$ cat src/rtl/exc_pkg.sv
// Shared definitions for the exception vector unit: cause encodings,
// FSM state type/constants and the default vector-table base address.
package exc_pkg;

  // Cause encodings as seen on exc_cause and used to index the vector table
  localparam logic [1:0] CAUSE_OPCODE = 2'd0;
  localparam logic [1:0] CAUSE_OVF    = 2'd1;
  localparam logic [1:0] CAUSE_DIV0   = 2'd2;

  // FSM state type and its constants
  typedef logic [1:0] exc_state_t;
  localparam exc_state_t ST_IDLE  = 2'd0;
  localparam exc_state_t ST_FETCH = 2'd1;
  localparam exc_state_t ST_DONE  = 2'd2;

  // Byte address of the cause-0 vector entry in the memory map
  localparam logic [31:0] EXC_VEC_BASE = 32'd253;

endpackage

$ cat src/rtl/exc_prio_enc.sv
// Combinational 3-to-2 priority encoder for exception pulses.
// Priority: opcode > overflow > divzero.
module exc_prio_enc
  import exc_pkg::*;
(
  input  logic       i_exc_opcode,
  input  logic       i_exc_overflow,
  input  logic       i_exc_divzero,
  output logic [1:0] o_cause,
  output logic       o_any
);

  // Pick the highest-priority pending exception
  always_comb begin
    o_cause = CAUSE_OPCODE;
    o_any   = 1'b0;
    if (i_exc_opcode) begin
      o_cause = CAUSE_OPCODE;
      o_any   = 1'b1;
    end else if (i_exc_overflow) begin
      o_cause = CAUSE_OVF;
      o_any   = 1'b1;
    end else if (i_exc_divzero) begin
      o_cause = CAUSE_DIV0;
      o_any   = 1'b1;
    end else begin
      o_cause = CAUSE_OPCODE;
      o_any   = 1'b0;
    end
  end

endmodule

$ cat src/rtl/exc_vector_unit.sv
// Exception entry stage: latches cause and EPC, fetches the 8-bit handler
// address from the vector table over req/ack and strobes it to the PC mux.
// Optional fetch timeout with fallback vector: define EXC_TIMEOUT_EN.
module exc_vector_unit
  import exc_pkg::*;
#(
  parameter logic [31:0] VEC_BASE    = EXC_VEC_BASE,
  parameter logic [31:0] EPC_OFFSET  = 32'd4,
  parameter int          TIMEOUT     = 15,
  parameter logic [31:0] DEFAULT_VEC = 32'd0
) (
  input  logic        clk,
  input  logic        reset,
  input  logic        exc_opcode,
  input  logic        exc_overflow,
  input  logic        exc_divzero,
  input  logic [31:0] pc_in,
  input  logic        mem_ack,
  input  logic [7:0]  mem_rdata,
  output logic        mem_req,
  output logic [31:0] mem_addr,
  output logic [31:0] epc,
  output logic [1:0]  exc_cause,
  output logic [31:0] vec_addr,
  output logic        vec_valid,
  output logic        busy
);

  logic [1:0]  w_cause;
  logic        w_any;

  exc_state_t  r_state;
  logic        r_mem_req;
  logic [31:0] r_mem_addr;
  logic [31:0] r_epc;
  logic [1:0]  r_cause;
  logic [31:0] r_vec_addr;
  logic        r_vec_valid;
  logic        r_busy;

`ifdef EXC_TIMEOUT_EN
  // Wide enough for TIMEOUT, never narrower than 4 bits
  localparam int WAIT_W = ($clog2(TIMEOUT + 1) < 4) ? 4 : $clog2(TIMEOUT + 1);
  logic [WAIT_W-1:0] r_wait;
`else
  // Timeout configuration is only consumed when the feature is built in
  logic w_unused_cfg;
  assign w_unused_cfg = ^{DEFAULT_VEC, TIMEOUT};
`endif

  exc_prio_enc u_prio (
    .i_exc_opcode   (exc_opcode),
    .i_exc_overflow (exc_overflow),
    .i_exc_divzero  (exc_divzero),
    .o_cause        (w_cause),
    .o_any          (w_any)
  );

  // Exception FSM: accept in IDLE only, fetch vector, strobe for one cycle
  always_ff @(posedge clk) begin
    if (reset) begin
      r_state     <= ST_IDLE;
      r_mem_req   <= 1'b0;
      r_mem_addr  <= 32'd0;
      r_epc       <= 32'd0;
      r_cause     <= 2'd0;
      r_vec_addr  <= 32'd0;
      r_vec_valid <= 1'b0;
      r_busy      <= 1'b0;
`ifdef EXC_TIMEOUT_EN
      r_wait      <= '0;
`endif
    end else begin
      case (r_state)
        ST_IDLE: begin
          if (w_any) begin
            r_state    <= ST_FETCH;
            r_cause    <= w_cause;
            r_epc      <= pc_in - EPC_OFFSET;
            r_mem_addr <= VEC_BASE + {30'd0, w_cause};
            r_mem_req  <= 1'b1;
            r_busy     <= 1'b1;
`ifdef EXC_TIMEOUT_EN
            r_wait     <= '0;
`endif
          end
        end
        ST_FETCH: begin
          if (mem_ack) begin
            r_vec_addr  <= {24'd0, mem_rdata};
            r_mem_req   <= 1'b0;
            r_vec_valid <= 1'b1;
            r_state     <= ST_DONE;
          end
`ifdef EXC_TIMEOUT_EN
          // Last permitted ack-less cycle: fall back to the default handler
          else if (r_wait == WAIT_W'(TIMEOUT - 1)) begin
            r_vec_addr  <= DEFAULT_VEC;
            r_mem_req   <= 1'b0;
            r_vec_valid <= 1'b1;
            r_state     <= ST_DONE;
          end else begin
            r_wait <= r_wait + 1'b1;
          end
`endif
        end
        ST_DONE: begin
          r_vec_valid <= 1'b0;
          r_busy      <= 1'b0;
          r_state     <= ST_IDLE;
        end
        default: begin
          r_state     <= ST_IDLE;
          r_mem_req   <= 1'b0;
          r_vec_valid <= 1'b0;
          r_busy      <= 1'b0;
        end
      endcase
    end
  end

  assign mem_req   = r_mem_req;
  assign mem_addr  = r_mem_addr;
  assign epc       = r_epc;
  assign exc_cause = r_cause;
  assign vec_addr  = r_vec_addr;
  assign vec_valid = r_vec_valid;
  assign busy      = r_busy;

endmodule

$ cat config.mk
export PLATFORM = asap7
export DESIGN_NAME = exc_vector_unit
export DESIGN_NICKNAME = d
export VERILOG_FILES = /design/src/rtl/exc_pkg.sv /design/src/rtl/exc_prio_enc.sv /design/src/rtl/exc_vector_unit.sv
export SDC_FILE = /design/constraint.sdc
export NUM_CORES = 1
export LEC_CHECK = 0
export BUFFER_PORTS_ARGS = -buffer_cell BUFx3_ASAP7_75t_R
export CAP_MARGIN = 20
export CORE_MARGIN = 0.5
export CORE_UTILIZATION = 44
export CORNER = BC
export CTS_CLUSTER_SIZE = 25
export DETAILED_ROUTE_END_ITERATION = 8
export GPL_TIMING_DRIVEN = 1
export PLACE_DENSITY_LB_ADDON = 0.15
export SLEW_MARGIN = 0
export SYNTH_ARGS = -nofsm -noshare
export SYNTH_HDL_FRONTEND = slang
export SYNTH_SLANG_ARGS = --single-unit
$ cat constraint.sdc
# times in ps, capacitances in fF
create_clock -name clk -period 165 [get_ports clk]
set_input_delay 16.5 -clock clk [delete_from_list [all_inputs] [get_ports clk]]
set_output_delay 16.5 -clock clk [all_outputs]
set_load 2 [all_outputs]
==> results of run 1 <==
-- area by class of cell --
type / instances / area share (%)
clock buffers: 5 / 0.644
repair buffers: 179 / 27.5
inverters: 58 / 4.48
clock inverters: 3 / 0.438
multi-input cells: 176 / 33.9
flip-flops and latches: 50 / 25.8
tie cells: 48 / 3.71
well taps: 70 / 3.61
-- logic make-up (layout without fill, tap and decap cells) --
kind of cell	after synthesis	after routing
buffers and inverters	125	245
AND/OR/NAND/NOR	85	85
AO/OA/AOI/OAI	82	82
flip-flops	50	50
XOR/XNOR	9	9
other	1	48
-- routing by layer --
layer | vias up | global-route usage (%)
M7 | - | 0
M6 | 0 | 0
M5 | 0 | 3.18
M4 | 83 | 2.13
M3 | 256 | 16.8
M2 | 1737 | 22.6
M1 | 1408 | -
-- cell usage in the layout, fill, tap and decap left out --
master	count
OA21x2	12
OR2x2	7
NAND2x1	17
AND3x1	7
OR3x2	2
INVx5	1
OR4x1	19
BUFx2	36
XOR2x2	7
OR2x4	1
OA211x2	22
AOI211x1	9
TIELOx1	48
AND2x4	1
DFFHQNx1	50
AO221x1	2
OR3x1	14
AND4x1	1
NOR3x1	3
AOI221x1	2
NOR2x1	5
BUFx3	142
XNOR2x2	2
INVx3	2
OAI21x1	8
INVx1	58
OR4x2	1
AOI21x1	8
AND2x2	5
AO21x1	19
OR5x1	2
BUFx6f	6
-- worst max path at each step --
stage	to	start	slack [ps]
floorplan	epc[15]	pc_in[2]	-8
CTS	epc[21]	r_state[1]	5
finish	epc[21]	r_state[1]	7
global route	epc[21]	r_state[1]	0.7
detailed placement	epc[22]	pc_in[2]	-13
global placement	epc[27]	pc_in[2]	-12
-- registers in the layout, indices dropped and copies added, names as in the netlist --
signal     cells
mem_req        1
vec_valid      1
exc_cause      2
r_state        2
busy           1
vec_addr       8
epc           32
mem_addr       3
-- metrics by stage --
step	instance area, µm²	util (%)	setup TNS [ps]	setup slack (ps)	instances
floorplan	43.4	-	-20.0	-8.02	399
finish	56.6	62.3	0	7.11	589
global route	56.6	62.3	0	0.725	589
global placement	53.6	59.0	-146	-12.2	548
CTS	55.9	61.6	0	5.26	580
detailed placement	53.6	59.0	-154	-13.2	548
-- critical path, delay by kind of cell, from the launching register on --
kind | cells | cell delay (ps)
flops | 1 | 45
buf+inv | 1 | 19
compound gates | 2 | 23
simple gates | 3 | 59
-- power groups by stage --
stage	clock network, mW	logic (mW)	registers [mW]
after floorplan	0	0.270	0.560
after global placement	0	0.419	0.562
after detailed placement	0	0.420	0.562
after CTS	0.219	0.435	0.546
after global routing	0.231	0.460	0.548
final	0.218	0.441	0.545
-- timing repair --
item	in CTS	in global routing
hold buffers	24	7
hold endpoints to repair	19	7
setup buffers	0	2
endpoints found under the setup margin	0	1
==> summary.txt, run 1 <==
Synthesis
  • Netlist Area Pre-Place: 41.2 µm²
  • Post-synthesis compound-gate area fraction: 23.3%
  • Post-synthesis simple-gate area fraction: 19.6%
  • Synth Flop Type: DFFHQNx1
  • Most frequent cell after synthesis: BUFx2
  • Cell variety after synth: 28
  • Area contributors post-synth: DFFHQNx1, BUFx2, OA211x2
  • Adder-Cell Fraction of Synth Area: 0%
  • Post-synth top area cell: DFFHQNx1
  • Post-Syn Area per Cell: 0.117 µm²
  • Synth Instances: 352
  • Synth top area share: 35.3%
  • Async set-reset flop share out of synthesis: 0%
  • Largest family of logic cells by synthesized area: compound AO/OA/AOI/OAI gates
  • Ys Warns: 1
  • Seq/Total Area, Yosys: 35.3%
  • Synth Register Bits: 50
  • Commonest cells in the netlist: BUFx2, INVx1, DFFHQNx1
  • Post-synthesis xor/xnor area fraction: 3.50%

Finish
  • Sequential cell area: 14.6 µm²
  • Fillers: 520
  • N_diodes: 0
  • Fraction of layout cells with a size suffix above 1: 47.6%
  • Area Overhead vs Synth: 37.3%
  • Multi-input logic area: 19.2 µm²
  • Layout Nets: 564

STA
  • Period utilization: 95.7%
  • Clock skew: 2.70 ps
  • Max frequency: 6330 MHz
  • Worst Tran Pin Value: 56.2 ps
  • Pins Over Slew Limit: 0
  • Hold WS: 1.88 ps
  • Final hold vios: 0
  • Slew headroom: 82.4%
  • Final Setup Violations: 0
  • RSZ-0062 raised after global routing: false
  • Minimum clock period: 158 ps

Clock tree
  • Post-cts sizing count: 0
  • Skew-Pair Late Insertion Delay: 42 ps
  • Total CTS buffers: 5
  • CTS root buf: BUFx2
  • CTS sink cnt: 50
  • CTS tree: built
  • Max clock buf depth: 2
  • H-tree levels: 2
  • Clock Pin Slew Worst Setup and Hold Paths: 37 ps

Worst setup path
  • Worst R2R Path Depth: 6
  • WP data arrival: 192 ps
  • Crit path max-delay cell type: DFFHQNx1
  • Crit path cell chain: AND2x4 > OA21x2 > BUFx6f > AND2x2 > OAI21x1 > AND4x1
  • R2r setup slk: 7 ps
  • Crit path capture type: register
  • Critical path's largest stage delay: 45 ps
  • Reg2Reg Capture Point: epc[21]
  • Crit path launch type: register
  • R2R Path Start: r_state[1]
  • Worst EP required: 199 ps
  • Crit Path Class: reg2reg
  • Critical Path Fanout Max: 12

Floorplan
  • Ports: 147
  • Core ar.: 90.8 µm²
  • Initial Utilization: 45.4%
  • Die X: 10.7 µm
  • Die area: 114 µm²
  • Die outline height: 10.7 µm
  • Cell Rows: 35

Pwr
  • Seq pwr share: 45.3%
  • Pwr dens: 21300 nW/µm²
  • Internal: 811 µW
  • Combinational Power Share: 36.6%
  • Design Power: 1.20 mW
  • Power share of the clock group: 18.1%
  • Worst VDD drop: 0.00544 V
  • Leak: 33.9 nW
  • Sw Share: 32.6%
  • Net Sw Power: 392 µW

Global routing
  • GR Overflow Total: 0
  • First-pass GRT wire length: 1340 µm
  • Largest net degree at the start of global routing: 23
  • Total GRT Usage: 9.13%
  • Vias in the first global route: 3130

Placed design
  • Final Wtd Congestion: 0.509
  • Input/output buffers: 98
  • DP HPWL: 673 µm

Drt
  • DRT antenna net count: 0
  • Uppermost layer routed: M5
  • Drt initial violations: 65
  • Vias per inst: 5.92
  • Routed wl M4: 89 µm
  • DR DRC count: 0
  • DR WL M3: 386 µm
  • M2 wire length: 349 µm
  • WL/cell: 1.47 µm
  • Post-Route WL: 868 µm
  • TritonRoute pass-1 iters: 4
  • Total number of vias: 3484

Run status
  • Status: finished clean

Hold path
  • Worst hold-check path type: in2reg
  • Number of instances on the worst hold path: 3
  • Hold Crit Start: pc_in[12]
  • Hold Path End: epc[12]

Job
  • Max-Cap Viols: 0
Note: power is estimated with default switching activity, not from simulation.
==> inputs of run 2 (changes only) <==
--- a/config.mk
+++ b/config.mk
@@ -8,11 +8,12 @@
 export BUFFER_PORTS_ARGS = -buffer_cell BUFx3_ASAP7_75t_R
 export CAP_MARGIN = 20
 export CORE_MARGIN = 0.5
-export CORE_UTILIZATION = 44
+export CORE_UTILIZATION = 39
 export CORNER = BC
 export CTS_CLUSTER_SIZE = 25
 export DETAILED_ROUTE_END_ITERATION = 8
 export GPL_TIMING_DRIVEN = 1
+export HOLD_SLACK_MARGIN = 12.0
 export PLACE_DENSITY_LB_ADDON = 0.15
 export SLEW_MARGIN = 0
 export SYNTH_ARGS = -nofsm -noshare
==> run 2 against run 1 <==
Final area is 4.0% higher. Via count rose by 1.1%. Critical path type unchanged. Clock skew increased by 1.0 ps. First-iteration DRC count is 9.2% lower. Clock-buffer cell count grew 3. Critical path depth did not move. Final cell count up 4.6%. Die area rose by 12%. Largest power group unchanged.
==> summary.txt, run 2 (synthesized netlist as in run 1, its figures left out) <==
Placed design
  • DP HPWL: 685 µm (+1.8%)
  • Final Wtd Congestion: 0.512 (+0.53%)
  • Placed Cells: 549 (+0.18%)
  • Input/output buffers: 98 (unchanged)

Clock tree
  • Max clock buf depth: 2 (unchanged)
  • Clock Pin Slew Worst Setup and Hold Paths: 34 ps (-3 ps)
  • CTS root buf: BUFx2
  • Skew-Pair Late Insertion Delay: 42 ps (about the same)
  • Setup bufs post-CTS: 0 (unchanged)
  • Total CTS buffers: 5 (unchanged)
  • CTS tree: built
  • CTS sink cnt: 50 (unchanged)
  • H-tree levels: 2 (unchanged)

Worst setup path
  • Reg2Reg Capture Point: epc[3]
  • Worst R2R Path Depth: 6 (unchanged)
  • Buf/Inv on CP: 2 (+1)
  • WP data arrival: 192 ps (about the same)
  • R2r setup slk: 8 ps (about the same)
  • Critical Path Fanout Max: 12 (unchanged)
  • Worst EP required: 199 ps (about the same)
  • Crit path capture type: register
  • CP delay by family, top: flip-flops
  • Crit path max-delay cell type: DFFHQNx1
  • Crit Path Class: reg2reg
  • Crit path cell chain: AND2x4 > OA21x2 > BUFx6f > BUFx6f > NAND2x1 > OA211x2
  • CP most frequent cell: BUFx6f
  • R2R Path Start: r_state[1]
  • Crit path launch type: register
  • Critical path's largest stage delay: 45 ps (about the same)

Drt
  • TritonRoute pass-1 iters: 3 (-1)
  • Vias per inst: 5.72 (-3.3%)
  • Drt initial violations: 59 (-9.2%)
  • Post-Route WL: 903 µm (+4.0%)
  • Routed wl M4: 89 µm (unchanged)
  • WL/cell: 1.47 µm (-0.53%)
  • M2 wire length: 361 µm (+3.4%)
  • Total number of vias: 3522 (+1.1%)
  • Uppermost layer routed: M5
  • DR DRC count: 0 (unchanged)
  • DR WL M3: 410 µm (+6.2%)
  • DRT antenna net count: 0 (unchanged)

Finish
  • Fin cells: 616 (+4.6%)
  • Area Overhead vs Synth: 42.7%
  • Most frequent cells in the layout: BUFx3, BUFx2, INVx1
  • Fraction of layout cells with a size suffix above 1: 49.8% (+2.2 points)
  • Layout Nets: 587 (+4.1%)
  • Post-layout util: 57.7% (-4.6 points)
  • N_diodes: 0 (unchanged)
  • Commonest non-fill, non-tap cell in the layout: BUFx3
  • Max reg flops: 32 (unchanged)
  • Fillers: 603 (+16%)

Floorplan
  • Die outline height: 11.3 µm (+5.6%)
  • Die area: 127 µm² (+12%)
  • Die X: 11.3 µm (+5.6%)
  • Initial Utilization: 40.5% (-5.0 points)
  • Core ar.: 102 µm² (+12%)
  • Ports: 147 (unchanged)
  • Cell Rows: 37 (+5.7%)

Global routing
  • GR Overflow Total: 0 (unchanged)
  • First-pass GRT wire length: 1420 µm (+6.1%)
  • Vias in the first global route: 3340 (+6.7%)
  • Total GRT Usage: 8.58% (-0.55 points)
  • Largest net degree at the start of global routing: 23 (unchanged)

Hold path
  • Worst hold-check path type: in2reg
  • Hold Path End: epc[4]
  • Hold Crit Start: pc_in[4]
  • Number of instances on the worst hold path: 5 (+2)

STA
  • Final hold vios: 0 (unchanged)
  • Pins Over Slew Limit: 0 (unchanged)
  • Period utilization: 95.4% (-0.24 points)
  • Final Setup Violations: 0 (unchanged)
  • RSZ-0062 raised after global routing: false
  • Max frequency: 6350 MHz (+0.25%)
  • Clock skew: 3.72 ps (+1.02 ps)
  • Minimum clock period: 157 ps (-0.400 ps)
  • Slew headroom: 82.1% (-0.33 points)
  • Worst Tran Pin Value: 57.3 ps (+1.07 ps)

Pwr
  • Leak: 35.3 nW (+4.3%)
  • Worst VDD drop: 0.00727 V (+34%)
  • Pwr dens: 22600 nW/µm² (+6.4%)

Job
  • Max-Cap Viols: 0 (unchanged)

Run status
  • Status: finished clean
run 2: worst max-delay path by stage:
stage,startpoint,end,slack (ps),cells after the start
2_1_floorplan,pc_in[2],epc[15],-8,6
6_report,r_state[1],epc[3],8,6
5_1_grt,r_state[1],epc[3],2,6
3_3_place_gp,pc_in[2],epc[22],-11,6
4_1_cts,r_state[1],epc[3],7,6
3_5_place_dp,pc_in[2],epc[27],-12,7
run 2: power breakdown:
part	internal, mW	total [mW]	switching [mW]
Sequential	0.521	0.545	0.0245
Clock	0.178	0.334	0.156
Combinational	0.244	0.452	0.208
run 2: repair_timing:
| item | CTS | global route |
|---|---|---|
| hold endpoints to repair | 39 | 7 |
| gates resized for setup | 0 | 0 |
| hold buffers | 52 | 7 |
run 2: layout make-up:
cell class                      instances  area (µm²)  share of cell area, %
Timing Repair Buffer                  202        17.2                   29.1
Tap cell                               74        2.16                   3.67
Multi-Input combinational cell        176        19.2                   32.6
Tie cell                               48        2.10                   3.57
Clock buffer                            8        1.15                   1.96
Inverter                               58        2.54                   4.31
Sequential cell                        50        14.6                   24.8
run 2: tightest hold or removal path: stages:
cell,delay [ps]
BUFx3,10
BUFx3,12
OAI21x1,4
AND3x1,18
AOI211x1,8
run 2: layer usage:
metal / global-route usage, % / vias to the layer above
M7: 0 / -
M3: 16.7 / 238
M5: 2.54 / 0
M6: 0 / 0
M2: 20.3 / 1752
M4: 2.33 / 78
M1: - / 1454
run 2: metrics by stage:
step	setup WS [ps]	TNS (ps)	cell area (µm²)	total power [mW]	hold slack [ps]
3_3_place_gp	-11.3	-124	53.4	0.982	35.9
4_1_cts	7.03	0	58.4	1.33	12.4
2_1_floorplan	-8.02	-20.0	43.4	0.829	20.2
6_report	7.51	0	58.9	1.33	12.7
3_5_place_dp	-12.4	-128	53.4	0.982	36.4
5_1_grt	2.36	0	58.9	1.37	12.2
==> inputs of run 3 (changes only) <==
--- a/config.mk
+++ b/config.mk
@@ -8,7 +8,7 @@
 export BUFFER_PORTS_ARGS = -buffer_cell BUFx3_ASAP7_75t_R
 export CAP_MARGIN = 20
 export CORE_MARGIN = 0.5
-export CORE_UTILIZATION = 39
+export CORE_UTILIZATION = 49
 export CORNER = BC
 export CTS_CLUSTER_SIZE = 25
 export DETAILED_ROUTE_END_ITERATION = 8
==> constraint.sdc (replaced) <==
# times in ps, capacitances in fF
create_clock -name clk -period 170 [get_ports clk]
set_input_delay 17 -clock clk [delete_from_list [all_inputs] [get_ports clk]]
set_output_delay 17 -clock clk [all_outputs]
set_load 2 [all_outputs]
==> run 3 against run 2 <==
Via count is 2.5% higher. Final area is 2.8% lower. First-iteration DRC count is 25% higher. Register-to-register slack hardly changed. Power is 13% lower. Clock power is 40% lower. Sequential power is 3% lower. Largest power group unchanged. Highest routed layer unchanged.
==> summary.txt, run 3 (synthesized netlist as in run 1, its figures left out) <==
Worst setup path
  • R2r setup slk: 8 ps (about the same)
  • Crit path launch type: register
  • Worst EP required: 203 ps (+4 ps)
  • Crit Path Class: reg2reg
  • WP data arrival: 195 ps (+3 ps)
  • Crit path capture type: register
  • R2R Path Start: r_state[1]
  • Reg2Reg Capture Point: epc[3]
  • Critical Path Fanout Max: 13 (+1)
  • Worst R2R Path Depth: 6 (unchanged)

Finish
  • Fillers: 443 (-27%)
  • Most frequent cells in the layout: BUFx3, BUFx2, INVx1
  • Fin cells: 600 (-2.6%)
  • N_diodes: 0 (unchanged)
  • Fraction of layout cells with a size suffix above 1: 49.1% (-0.75 points)
  • Max reg flops: 32 (unchanged)
  • Commonest non-fill, non-tap cell in the layout: BUFx3
  • Layout Nets: 579 (-1.4%)
  • Area Overhead vs Synth: 38.7%

Global routing
  • Largest net degree at the start of global routing: 23 (unchanged)
  • GR Overflow Total: 0 (unchanged)
  • Grt M4 use: 2.22% (-0.11 points)
  • M3 GRT Util: 22.2% (+5.6 points)
  • Busiest grt layer: M2
  • Vias in the first global route: 3434 (+2.8%)
  • First-pass GRT wire length: 1420 µm (-0.14%)
  • M2 usage: 23.1% (+2.8 points)
  • Total GRT Usage: 10.5% (+1.9 points)

Clock tree
  • Setup bufs post-CTS: 0 (unchanged)
  • Post-cts sizing count: 0 (unchanged)
  • CTS tree: built
  • H-tree levels: 2 (unchanged)
  • Skew-Pair Late Insertion Delay: 40 ps (-2 ps)
  • Hold_buf cts: 58 (+12%)
  • CTS root buf: BUFx2
  • Clock Pin Slew Worst Setup and Hold Paths: 34 ps (about the same)
  • Max clock buf depth: 2 (unchanged)
  • Total CTS buffers: 5 (unchanged)
  • CTS sink cnt: 50 (unchanged)

Hold path
  • Worst hold-check path type: in2reg
  • Number of instances on the worst hold path: 4 (-1)
  • Hold Path End: epc[20]
  • Hold Crit Start: pc_in[16]

Pwr
  • Leak: 34.0 nW (-3.8%)
  • Sw Share: 31.6% (+2.4 points)
  • Power share of the clock group: 17.2% (-7.9 points)
  • Internal: 793 µW (-16%)
  • Worst VDD drop: 0.00602 V (-17%)
  • Net Sw Power: 366 µW (-5.7%)
  • Design Power: 1.16 mW (-13%)
  • Pwr dens: 20300 nW/µm² (-10%)
  • Combinational Power Share: 37.2% (+3.2 points)
  • Seq pwr share: 45.6% (+4.7 points)

Placed design
  • Worst slack at placement: -9.05 ps (+3.33 ps)
  • Final Wtd Congestion: 0.528 (+3.2%)
  • Placed Cells: 534 (-2.7%)
  • DP HPWL: 655 µm (-4.3%)
  • Input/output buffers: 98 (unchanged)

Floorplan
  • Ports: 147 (unchanged)
  • Die area: 104 µm² (-19%)
  • Core ar.: 81.3 µm² (-20%)
  • Cell Rows: 33 (-11%)
  • Die X: 10.2 µm (-9.8%)
  • Die outline height: 10.2 µm (-9.8%)
  • Initial Utilization: 50.7% (+10 points)

Drt
  • Total number of vias: 3610 (+2.5%)
  • DRT antenna net count: 0 (unchanged)
  • Vias per inst: 6.02 (+5.2%)
  • DR DRC count: 0 (unchanged)
  • WL/cell: 1.47 µm (+0.51%)
  • Post-Route WL: 884 µm (-2.1%)
  • Drt initial violations: 74 (+25%)
  • TritonRoute pass-1 iters: 3 (unchanged)

STA
  • Worst Tran Pin Value: 65.2 ps (+7.85 ps)
  • Minimum clock period: 162 ps (+4.44 ps)
  • Final hold vios: 0 (unchanged)
  • Pins Over Slew Limit: 0 (unchanged)
  • Max frequency: 6180 MHz (-2.7%)
  • Final WS setup: 8.07 ps (+0.564 ps)
  • RSZ-0062 raised after global routing: false
  • Period utilization: 95.3% (-0.20 points)
  • Final Setup Violations: 0 (unchanged)
  • Slew headroom: 79.6% (-2.5 points)
  • Clock skew: 3.08 ps (-0.639 ps)

Run status
  • Status: finished clean

Job
  • Max-Cap Viols: 0 (unchanged)
[run 3: cell count changes in the layout (fill, tap and decap cells not counted)]
cell,before,now
AND2x2,5,6
AND2x4,1,0
BUFx12,1,0
BUFx2,64,65
BUFx24,1,0
BUFx3,137,132
BUFx4f,1,0
BUFx6f,6,4
INVx3,0,1
[run 3: per-stage QoR]
stage                     area (µm²)  hold WS (ps)  util (%)  setup TNS, ps
after floorplan                 43.3          20.7         -          -6.33
after global placement          52.4          36.7      64.4          -48.2
after detailed placement        52.4          35.6      64.4          -64.1
after CTS                       57.2          14.2      70.4              0
after global routing            57.2          14.5      70.4              0
final                           57.2          14.9      70.4              0
[run 3: power groups by stage]
stage | Combinational [mW] | Sequential [mW] | Clock (mW)
3_3_place_gp | 0.396 | 0.545 | 0
2_1_floorplan | 0.260 | 0.543 | 0
6_report | 0.431 | 0.529 | 0.199
3_5_place_dp | 0.398 | 0.545 | 0
5_1_grt | 0.450 | 0.532 | 0.212
4_1_cts | 0.431 | 0.529 | 0.201
[run 3: layer usage]
layer  routed length (µm)  part of all wire, %  vias to the layer above
M7                      0                    0                        -
M3                    425                   48                      249
M2                    332                   38                     1837
M6                      0                    0                        0
M4                     75                  8.5                       86
M1                      -                    -                     1438
M5                     51                  5.8                        0
[run 3: layout make-up]
| class | count | area [µm²] | area share (%) |
|---|---|---|---|
| Multi-Input combinational cell | 176 | 19.1 | 33.4 |
| Timing Repair Buffer | 194 | 16.4 | 28.6 |
| Sequential cell | 50 | 14.6 | 25.5 |
| Inverter | 58 | 2.54 | 4.43 |
| Tie cell | 48 | 2.10 | 3.67 |
| Tap cell | 66 | 1.92 | 3.36 |
| Clock buffer | 7 | 0.510 | 0.892 |
| Clock inverter | 1 | 0.0729 | 0.127 |
[run 3: worst max path at each step]
stage                from  endpoint  cells after the start
2_1_floorplan    pc_in[2]   epc[15]                      6
3_3_place_gp     pc_in[2]   epc[22]                      6
3_5_place_dp     pc_in[2]   epc[22]                      6
4_1_cts        r_state[1]    epc[3]                      6
5_1_grt        r_state[1]    epc[3]                      6
6_report       r_state[1]    epc[3]                      6
[run 3: critical path, stage by stage, from the launching register on]
cell and delay [ps]:
DFFHQNx1 42, AND2x2 24, OA21x2 19, BUFx6f 18
BUFx3 19, NAND2x1 10, OA211x2 20
